$ cat config.mk
export PLATFORM = asap7
export DESIGN_NAME = serial_rx_buffer
export DESIGN_NICKNAME = d
export VERILOG_FILES = /design/src/rtl/serial_pkg.sv /design/src/rtl/sync_fifo.sv /design/src/rtl/serial_rx_buffer.sv
export SDC_FILE = /design/constraint.sdc
export NUM_CORES = 1
export LEC_CHECK = 0
export BUFFER_PORTS_ARGS = -buffer_cell BUFx2_ASAP7_75t_R
export CORE_MARGIN = 1.2
export CORE_UTILIZATION = 60
export CORNER = TC
export CTS_CLUSTER_SIZE = 14
export DETAILED_ROUTE_END_ITERATION = 6
export PLACE_DENSITY = 0.82
export SETUP_SLACK_MARGIN = 5.0
export SLEW_MARGIN = 20
export SYNTH_ARGS = -nofsm -noshare
export SYNTH_HDL_FRONTEND = slang
export SYNTH_HIERARCHICAL = 1
export SYNTH_MINIMUM_KEEP_SIZE = 0
export SYNTH_SLANG_ARGS = --single-unit
export TNS_END_PERCENT = 1
$ cat constraint.sdc
# times in ps, capacitances in fF
create_clock -name clk -period 320 [get_ports clk]
set_input_delay 64 -clock clk [delete_from_list [all_inputs] [get_ports clk]]
set_output_delay 64 -clock clk [all_outputs]
set_load 2 [all_outputs]
$ cat src/rtl/serial_pkg.sv
// Shared types for the serial link receive path: word layout and capture FSM states.
package serial_pkg;

  localparam int PAD_W = 4;
  localparam int PKT_W = 42;

  typedef struct packed {
    logic [PAD_W-1:0] padding;
    logic [PKT_W-1:0] packet;
  } serial_word_t;

  typedef enum logic [1:0] {
    IDLE     = 2'd0,
    FLUSH    = 2'd1,
    WAIT_LOW = 2'd2
  } rx_state_t;

endpackage

$ cat src/rtl/sync_fifo.sv
// Single-clock FIFO with a separate occupancy counter and a combinational head read.
module sync_fifo
  import serial_pkg::*;
#(
  parameter int  DEPTH = 4,
  parameter type T     = serial_word_t
) (
  input  logic                   clk,
  input  logic                   rst,
  input  logic                   push,
  input  T                       wr_data,
  input  logic                   pop,
  output T                       rd_data,
  output logic                   full,
  output logic                   empty,
  output logic [$clog2(DEPTH):0] count
);

  localparam int AW = $clog2(DEPTH);
  localparam int CW = AW + 1;

  T                mem [DEPTH];
  logic [AW-1:0]   wr_ptr_reg;
  logic [AW-1:0]   rd_ptr_reg;
  logic [CW-1:0]   count_reg;
  logic            do_push;
  logic            do_pop;

  // Flags come straight from the registered count, so a pop never frees a slot for a push in the same cycle.
  assign full    = (count_reg == CW'(DEPTH));
  assign empty   = (count_reg == '0);
  assign do_push = push && !full;
  assign do_pop  = pop && !empty;
  assign rd_data = mem[rd_ptr_reg];
  assign count   = count_reg;

  always_ff @(posedge clk) begin
    if (do_push) begin
      mem[wr_ptr_reg] <= wr_data;
    end
  end

  always_ff @(posedge clk) begin
    if (!rst) begin
      wr_ptr_reg <= '0;
      rd_ptr_reg <= '0;
      count_reg  <= '0;
    end else begin
      if (do_push) begin
        wr_ptr_reg <= wr_ptr_reg + 1'b1;
      end
      if (do_pop) begin
        rd_ptr_reg <= rd_ptr_reg + 1'b1;
      end
      case ({do_push, do_pop})
        2'b10:   count_reg <= count_reg + 1'b1;
        2'b01:   count_reg <= count_reg - 1'b1;
        default: count_reg <= count_reg;
      endcase
    end
  end

endmodule

$ cat src/rtl/serial_rx_buffer.sv
// Captures receiver words into a FIFO and pulses rx_flush once per captured word.
// Optional capture counter and stall flag are built when SERIAL_RX_STATS_EN is defined.
module serial_rx_buffer
  import serial_pkg::*;
#(
  parameter int DEPTH = 4
) (
  input  logic                   clk,
  input  logic                   rst,
  input  logic                   rx_valid,
  input  logic [PAD_W-1:0]       rx_padding,
  input  logic [PKT_W-1:0]       rx_packet,
  output logic                   rx_flush,
  output logic                   out_valid,
  input  logic                   out_ready,
  output logic [PAD_W-1:0]       out_padding,
  output logic [PKT_W-1:0]       out_packet,
  output logic [$clog2(DEPTH):0] count
`ifdef SERIAL_RX_STATS_EN
  ,
  output logic [15:0]            rx_pkt_count,
  output logic                   rx_stall
`endif
);

  rx_state_t    state_reg;
  logic         flush_reg;
  logic         push;
  logic         fifo_full;
  logic         fifo_empty;
  serial_word_t wr_word;
  serial_word_t head_word;

  assign wr_word.padding = rx_padding;
  assign wr_word.packet  = rx_packet;
  assign push            = (state_reg == IDLE) && rx_valid && !fifo_full;

  sync_fifo #(
    .DEPTH (DEPTH),
    .T     (serial_word_t)
  ) u_fifo (
    .clk     (clk),
    .rst     (rst),
    .push    (push),
    .wr_data (wr_word),
    .pop     (out_ready),
    .rd_data (head_word),
    .full    (fifo_full),
    .empty   (fifo_empty),
    .count   (count)
  );

  // WAIT_LOW blocks re-capture until the receiver has visibly dropped its word.
  always_ff @(posedge clk) begin
    if (!rst) begin
      state_reg <= IDLE;
      flush_reg <= 1'b0;
    end else begin
      flush_reg <= 1'b0;
      case (state_reg)
        IDLE: begin
          if (push) begin
            state_reg <= FLUSH;
            flush_reg <= 1'b1;
          end
        end
        FLUSH:    state_reg <= WAIT_LOW;
        WAIT_LOW: if (!rx_valid) state_reg <= IDLE;
        default:  state_reg <= IDLE;
      endcase
    end
  end

  assign rx_flush    = flush_reg;
  assign out_valid   = !fifo_empty;
  assign out_padding = head_word.padding;
  assign out_packet  = head_word.packet;

`ifdef SERIAL_RX_STATS_EN
  logic [15:0] pkt_count_reg;

  always_ff @(posedge clk) begin
    if (!rst) begin
      pkt_count_reg <= '0;
    end else if (push) begin
      pkt_count_reg <= pkt_count_reg + 16'd1;
    end
  end

  assign rx_pkt_count = pkt_count_reg;
  assign rx_stall     = (state_reg == IDLE) && rx_valid && fifo_full;
`endif

endmodule

==> run metrics, run 1 <==
Crit path largest cell delay=74 ps; RSZ-0062 raised after global routing=yes; crit end category=output pin; clk buf depth=2; die area=299 sq um; Synth Register Bits=196; r2r startpoint=u_fifo/count[1]$_SDFFE_PN0P_; Cell Int Power=2.17 mW; Crit path required time=256 ps; max reg flops=184; post-detail-place hpwl=1.51 mm; vias per cell=7.02; post-synthesis adder-cell area fraction=0%; Area Growth Syn to Fin=12.7%; post-synthesis xor/xnor area fraction=0.361%; clock-pin slew on the worst setup and hold paths=19 ps; switching power=845 uW; Sw Ratio=28.0%; PortBufs=100; Die H=17.3 um; global route total overflow=0; crit-path cells=BUFx6f > BUFx10 > OA211x2 > AO21x1 > BUFx2; Core Area=217 sq um; slowest CP cell=DFFHQNx3; starting DRC count in detailed routing=212; Final Util=69.3%; post-synthesis compound-gate area fraction=25.0%; htree depth=4; Critical Path Source Type=flip-flop; Worst-Margin Slew=117 ps; clock share of power=22.7%; share of cells above drive strength 1=35.7%; drt total wl=2.59 mm; Slew headroom=63.3%; Synth area leaders=DFFHQNx1 (43%), AO21x2 (8.4%), AO21x1 (7.9%); Worst VDD drop=0.00602 V; Hold Vio Cnt, Final=0; PwrDens=20100 nW/um^2; cell area after synthesis=133 sq um; post-synthesis async set-or-reset flop share=0%; GRT Util Overall=10.5%; largest net degree at the start of global routing=55; WP buf/inv=3; CTS tree=done; most frequently used flop master after synthesis=DFFHQNx1; DRC Markers=0; Antenna Cells=0; min cycle time layout=369 ps; first-pass GRT wire length=4.14 mm; Synth top cells by count=DFFHQNx1 (196), INVx1 (150), AO21x1 (121); CTS buffer count=17; DR vias=9010; main combinational cell family by area after synthesis=compound AO/OA/AOI/OAI gates; Distinct cells, synth=26; outcome=finished with violations; Top Ports=101; failing checks=setup timing; Hold Crit Start=rx_packet[8]; worst skew pair latency=87 ps; final worst-path cycle share=115%; CP top delay family=buffers and inverters; Placer Congestion=0.539; Filler Cell Count=1143; Root Buffer=BUFx4; site row count=54; Yosys top cell area share=42.9%; Max Slew Vio Count=0; nets=1212; Yosys Warn Count=33; routed len/inst=2.02 um; cell with the most instances after synthesis=DFFHQNx1; Worst Hold Slack=3.60 ps; clock sink total=196; Syn Inst Count=1068; Routed Antenna Nets=0; Starting Density=61.5%; setup total negative slack=-2043 ps; min-delay worst type=in2reg; kind of critical path=reg2out; drt pass-1 iters=4; leading area contributor after synthesis=DFFHQNx1; number of global-route vias before repair=8497; Fmax=2710 MHz; Critical Path AT=305 ps; worst setup margin=-49.1 ps; Static Leak=137 nW; simple-gate share of the synthesized area=20.1%; CP Max Fanout=21; post-synthesis sequential area ratio=42.9%; Final setup viols=46; combinational group share of total power=31.9%; post-synthesis net count=1118; clock skew=7.12 ps; Max-cap violations=0; Avg Cell Area, Syn=0.125 sq um; Seq pwr share=45.3%; Die W=17.3 um
through the flow:
step / area (sq um) / power [mW] / setup WS [ps] / cells
2_1_floorplan: 133 / 2.20 / 13.6 / 1068
3_3_place_gp: 138 / 2.31 / 28.0 / 1222
3_5_place_dp: 138 / 2.32 / 24.6 / 1222
4_1_cts: 148 / 3.02 / -48.6 / 1263
5_1_grt: 150 / 3.11 / -57.6 / 1283
6_report: 150 / 3.02 / -49.1 / 1283
layer usage:
layer,global-route usage (%),wire (um),vias to the layer above
M5,2.74,69,0
M1,-,-,3661
M4,2.79,256,84
M6,0,0,0
M7,0,0,-
M3,21.0,1230,499
M2,24.6,1030,4766
cell families after synthesis:
family,after synthesis
buffers and inverters,231
xor gates and xnor gates,3
DFF,196
and+or+nand+nor,303
AOI/OAI and AO/OA,335
power groups by stage:
stage	combinational [mW]	sequential [mW]	clock, mW
4_1_cts	0.958	1.37	0.689
3_3_place_gp	0.917	1.39	0
6_report	0.965	1.37	0.687
2_1_floorplan	0.817	1.38	0
5_1_grt	1.01	1.38	0.710
3_5_place_dp	0.927	1.40	0
path summary, 6_finish.rpt:
kind,to,slack [ps],cells past startpoint
worst min-delay path,u_fifo/mem[3][8]$_DFFE_PP_,4,2
worst max register to register,u_fifo/mem[1][20]$_DFFE_PP_,10,8
worst max-delay path,out_padding[2],-49,5
worst min register to register,u_fifo/mem[2][22]$_DFFE_PP_,55,1
worst reg2reg max path: cells and delay by family (launching register included):
kind            cells  stage delay (ps)
compound gates      2               94
flops               1               63
simple gates        4              100
buf+inv             2               46
timing repair:
| action | 4_1_cts | 5_1_grt |
|---|---|---|
| resized for setup | 62 | 7 |
| gates cloned | 6 | 1 |
| pin swaps | 0 | 6 |
| hold buffers | 1 | 19 |
| setup endpoints to repair | 47 | 47 |
| endpoints found under the hold margin | 1 | 21 |
| setup buffers | 2 | 0 |
area by class of cell:
| class | instances | area (sq um) | area share (%) |
|---|---|---|---|
| Sequential cell | 196 | 57.2 | 38.1 |
| Multi-Input combinational cell | 641 | 60.7 | 40.5 |
| Timing Repair Buffer | 155 | 14.9 | 9.96 |
| Inverter | 151 | 6.65 | 4.43 |
| Clock buffer | 23 | 5.53 | 3.68 |
| Clock inverter | 9 | 1.90 | 1.26 |
| Tap cell | 108 | 3.15 | 2.10 |
cell usage in the layout, fill, tap and decap left out, types with 57 or more instances in the layout:
master / instances
DFFHQNx1: 193
INVx1: 148
AO21x1: 121
AO21x2: 109
AND3x1: 97
NOR2x1: 96
NAND2x1: 92
BUFx2: 75
BUFx3: 57
Note: power is estimated with default switching activity, not from simulation.
==> run 2, diff against run 1 <==
--- a/config.mk
+++ b/config.mk
@@ -9,8 +9,9 @@
 export CORE_MARGIN = 1.2
 export CORE_UTILIZATION = 60
 export CORNER = TC
-export CTS_CLUSTER_SIZE = 14
+export CTS_CLUSTER_SIZE = 25
 export DETAILED_ROUTE_END_ITERATION = 6
+export HOLD_SLACK_MARGIN = 10.0
 export PLACE_DENSITY = 0.82
 export SETUP_SLACK_MARGIN = 5.0
 export SLEW_MARGIN = 20
==> constraint.sdc (replaced) <==
# times in ps, capacitances in fF
create_clock -name clk -period 353 [get_ports clk]
set_input_delay 70.6 -clock clk [delete_from_list [all_inputs] [get_ports clk]]
set_output_delay 70.6 -clock clk [all_outputs]
set_load 2 [all_outputs]
==> run metrics, run 2 (synthesis gave the netlist of run 1 again) <==
outcome=finished with violations; failing checks=setup timing; Root Buffer=BUFx4; Crit path required time=282 ps (+26 ps); Slew headroom=59.4% (-3.9 points); Worst-Margin Slew=130 ps (+12.6 ps); placed cell areas=138 sq um (about the same); Critical Path Source Type=flip-flop; starting DRC count in detailed routing=176 (-17%); clock sink total=196 (unchanged); nets=1230 (+1.5%); M2 Routed Length=974 um (-5.3%); largest net degree at the start of global routing=63 (+15%); global route total overflow=0 (unchanged); Final setup viols=46 (unchanged); drt pass-1 iters=4 (unchanged); dpl ws=39.5 ps (+14.9 ps); Worst VDD drop=0.00542 V (-9.9%); htree depth=4 (unchanged); DR vias=8919 (-1.0%); Core Area=217 sq um (unchanged); drt total wl=2.44 mm (-5.8%); min cycle time layout=384 ps; Final Non-Filler Cells=1299 (+1.2%); Routed Antenna Nets=0 (unchanged); Die W=17.3 um (unchanged); CTS buffer count=17 (unchanged); first-pass GRT wire length=3.86 mm (-6.8%); min-delay worst type=in2reg; PwrDens=18000 nW/um^2 (-10%); Starting Density=61.5% (unchanged); Placed Cells=1220 (-0.16%); Placer Congestion=0.524 (-2.9%); PortBufs=100 (unchanged); Max Slew Vio Count=0 (unchanged); most common cell after layout, fill and taps aside=DFFHQNx1; commonest cells after routing, fill and taps aside=DFFHQNx1 (193), INVx1 (149), AO21x1 (121), AO21x2 (109), BUFx2 (107); RSZ-0062 raised after global routing=yes; number of global-route vias before repair=8338 (-1.9%); die area=299 sq um (unchanged); r2r startpoint=u_fifo/count[1]$_SDFFE_PN0P_; GRT Util Overall=9.71% (-0.78 points); crit end category=output pin; max reg flops=184 (unchanged); clock skew=5.74 ps (-1.38 ps); final worst-path cycle share=109%; Die H=17.3 um (unchanged); worst setup margin=-30.9 ps (+18.2 ps); Critical Path AT=313 ps (+8 ps); Hold Crit Start=rx_packet[11]; Area Growth Syn to Fin=12.1%; DRC Markers=0 (unchanged); CTS tree=done; kind of critical path=reg2out; clock-pin slew on the worst setup and hold paths=17 ps (-2 ps); vias per cell=6.87 (-2.2%); wire length on M3=1.15 mm (-6.7%); final instance area=149 sq um (-0.52%); share of cells above drive strength 1=36.6% (+0.86 points); Max-cap violations=0 (unchanged); CP Max Fanout=33 (+57%); Fmax=2600 MHz; Static Leak=134 nW (-1.6%); Antenna Cells=0 (unchanged); clk buf depth=2 (unchanged); Hold Vio Cnt, Final=0 (unchanged); worst skew pair latency=85 ps (-2 ps); M4 WL=243 um (-5.1%); Final Util=69.0% (-0.36 points); post-detail-place hpwl=1.47 mm (-2.8%); flop2flop setup slack=25 ps (+16 ps); Top Ports=101 (unchanged); uppermost routed layer=M5; routed len/inst=1.88 um (-7.0%); site row count=54 (unchanged)
## run 2: cell types whose count changed in the layout (fill, tap and decap cells not counted), moves of 3 or more
cell	previous run	this run
BUFx2	75	107
BUFx3	57	51
INVx6	3	0
CKINVDCx6p67	3	0
## run 2: critical path, cell delays in order (launching register included)
cell and delay (ps):
DFFHQNx3 77, BUFx12f 28, BUFx24 30, OA211x2 38
AO21x1 24, BUFx3 21
## run 2: cell type report
| class | instances | area (sq um) |
|---|---|---|
| Fill cell | 1124 | 67.2 |
| Multi-Input combinational cell | 641 | 60.7 |
| Sequential cell | 196 | 57.2 |
| Timing Repair Buffer | 173 | 15.5 |
| Inverter | 151 | 6.63 |
| Clock buffer | 27 | 5.85 |
| Tap cell | 108 | 3.15 |
| Clock inverter | 3 | 0.219 |
## run 2: final timing paths
path,endpoint,cells past startpoint
hold / removal,u_fifo/mem[3][11]$_DFFE_PP_,2
setup reg to reg,u_fifo/mem[0][17]$_DFFE_PP_,8
hold reg to reg,u_fifo/mem[2][22]$_DFFE_PP_,1
setup / recovery,out_packet[33],5
## run 2: per-stage QoR
step / power [mW] / TNS (ps) / hold WS, ps
2_1_floorplan: 1.99 / 0 / 53.6
3_3_place_gp: 2.09 / 0 / 54.5
3_5_place_dp: 2.10 / 0 / 55.1
4_1_cts: 2.69 / -907 / 10.1
5_1_grt: 2.77 / -1492 / 11.0
6_report: 2.69 / -1001 / 14.7
## run 2: per-layer routing
metal  up-vias  GRT usage, %
M5           0          2.69
M6           0             0
M4          79          3.10
M2        4633          22.6
M1        3695             -
M3         512          19.1
M7           -             0
## run 2: timing repair
| action | CTS | global route |
|---|---|---|
| setup buffers | 3 | 0 |
| gates resized for setup | 42 | 12 |
| endpoints found under the hold margin | 27 | 28 |
| gates cloned | 1 | 0 |
| hold buffers | 27 | 18 |
| setup endpoints to repair | 46 | 46 |
| pin swaps | 2 | 22 |
## run 2: power by group
part	switching [mW]	internal, mW	total (mW)
Clock	0.232	0.350	0.582
Sequential	0.147	1.09	1.24
Combinational	0.346	0.524	0.870
Total	0.725	1.97	2.69
==> run 3, diff against run 2 <==
--- a/config.mk
+++ b/config.mk
@@ -5,6 +5,7 @@
 export SDC_FILE = /design/constraint.sdc
 export NUM_CORES = 1
 export LEC_CHECK = 0
+export ABC_CLOCK_PERIOD_IN_PS = 353
 export BUFFER_PORTS_ARGS = -buffer_cell BUFx2_ASAP7_75t_R
 export CORE_MARGIN = 1.2
 export CORE_UTILIZATION = 60
@@ -20,4 +21,4 @@
 export SYNTH_HIERARCHICAL = 1
 export SYNTH_MINIMUM_KEEP_SIZE = 0
 export SYNTH_SLANG_ARGS = --single-unit
-export TNS_END_PERCENT = 1
+export TNS_END_PERCENT = 5
==> run metrics, run 3 (synthesis gave the netlist of run 1 again) <==
outcome=finished with violations; failing checks=setup timing; PortBufs=100 (unchanged); Final setup viols=46 (unchanged); Worst Hold Slack=14.7 ps (+0.0285 ps); DRC Markers=0 (unchanged); number of global-route vias before repair=8336 (-0.024%); Max Slew Vio Count=0 (unchanged); R2R depth=8 (unchanged); RSZ-0062 raised after global routing=yes; Hold Vio Cnt, Final=0 (unchanged); Starting Density=61.5% (unchanged); Placed Cells=1220 (unchanged); first-pass GRT wire length=3.86 mm (unchanged); final worst-path cycle share=109% (+0.43 points); Critical Path AT=315 ps (+2 ps); global route total overflow=0 (unchanged); multi-input logic area=60.7 sq um (unchanged); clock sink total=196 (unchanged); CTS buffer count=17 (unchanged); clock-pin slew on the worst setup and hold paths=16 ps (about the same); crit end category=output pin; kind of critical path=reg2out; Worst-Margin Slew=130 ps (+0.127 ps); Routed Antenna Nets=0 (unchanged); Crit path required time=282 ps (about the same); Final Non-Filler Cells=1299 (unchanged); Critical Path Source Type=flip-flop; max reg flops=184 (unchanged); htree depth=4 (unchanged); most common cell after layout, fill and taps aside=DFFHQNx1; routed len/inst=1.88 um (about the same); clock skew=5.78 ps (+0.0407 ps); setup total negative slack=-1013 ps (-11.4 ps); vias per cell=6.85 (-0.24%); Max-cap violations=0 (unchanged); largest net degree at the start of global routing=63 (unchanged); commonest cells after routing, fill and taps aside=DFFHQNx1 (193), INVx1 (149), AO21x1 (121), AO21x2 (109), BUFx2 (107); Core Area=217 sq um (unchanged); Worst VDD drop=0.00542 V (about the same); min cycle time layout=385 ps (+1.53 ps); hold path cells=2 (unchanged); starting DRC count in detailed routing=161 (-8.5%); worst setup margin=-32.5 ps (-1.53 ps); Placer Congestion=0.524 (unchanged); CTS tree=done; Slew headroom=59.4% (about the same); Die W=17.3 um (unchanged); Die H=17.3 um (unchanged); post-detail-place hpwl=1.47 mm (unchanged); Fmax=2590 MHz (-0.40%); PwrDens=18000 nW/um^2 (about the same); Antenna Cells=0 (unchanged); Root Buffer=BUFx4; nets=1230 (unchanged); Top Ports=101 (unchanged); Static Leak=134 nW (unchanged); share of cells above drive strength 1=36.6% (unchanged); clk buf depth=2 (unchanged); min-delay worst type=in2reg; Area Growth Syn to Fin=12.1% (unchanged); Reg area=57.2 sq um (unchanged); site row count=54 (unchanged); drt total wl=2.44 mm (about the same); CP Max Fanout=33 (unchanged); die area=299 sq um (unchanged); worst skew pair latency=85 ps (about the same); total power=2.69 mW (about the same); GRT Util Overall=9.71% (unchanged); DR vias=8898 (-0.24%); drt pass-1 iters=4 (unchanged); Filler Cell Count=1124 (unchanged); flop2flop setup slack=25 ps (about the same)
## run 3: cell counts in the layout (fill, tap and decap cells not counted)
No cell type changed its count.
## run 3: layout make-up
class,instances,area share (%)
Inverter,151,4.44
Sequential cell,196,38.3
Timing Repair Buffer,173,10.4
Multi-Input combinational cell,641,40.7
Clock inverter,3,0.146
Clock buffer,27,3.92
Tap cell,108,2.11
## run 3: what timing repair did
item / CTS / global route
endpoints found under the setup margin: 46 / 46
hold endpoints to repair: 27 / 28
hold buffers: 27 / 18
setup buffers: 3 / 0
gates resized for setup: 42 / 12
pin swaps: 2 / 22
gates cloned: 1 / 0
## run 3: worst max-delay path, cell delays in order, from the launching register on
cell and delay (ps):
DFFHQNx3 77, BUFx12f 28, BUFx24 30, OA211x2 39, AO21x1 24, BUFx3 21
## run 3: report_power, final
group          total, mW  internal [mW]  switching, mW
registers           1.24           1.09          0.147
logic              0.870          0.524          0.346
clock network      0.582          0.350          0.232
## run 3: metal layers
metal  global-route usage (%)  up-vias  wire [um]
M3                       19.1      511       1150
M7                          0        -          0
M5                       2.69        0         72
M4                       3.10       81        247
M6                          0        0          0
M2                       22.6     4611        967
M1                          -     3695          -
## run 3: path summary, 6_finish.rpt
kind	start	end
hold reg to reg	u_fifo/mem[2][22]$_DFFE_PP_	u_fifo/mem[2][22]$_DFFE_PP_
setup / recovery	flip-flop	out_packet[33]
hold / removal	rx_packet[11]	u_fifo/mem[3][11]$_DFFE_PP_
setup reg to reg	u_fifo/count[1]$_SDFFE_PN0P_	u_fifo/mem[0][17]$_DFFE_PP_
## run 3: stage by stage
stage	worst slack, ps	cell area (sq um)	util [%]
4_1_cts	-22.9	148	68.2
3_3_place_gp	38.7	138	63.7
5_1_grt	-36.3	149	69.0
3_5_place_dp	39.5	138	63.7
6_report	-32.5	149	69.0
2_1_floorplan	46.6	133	-
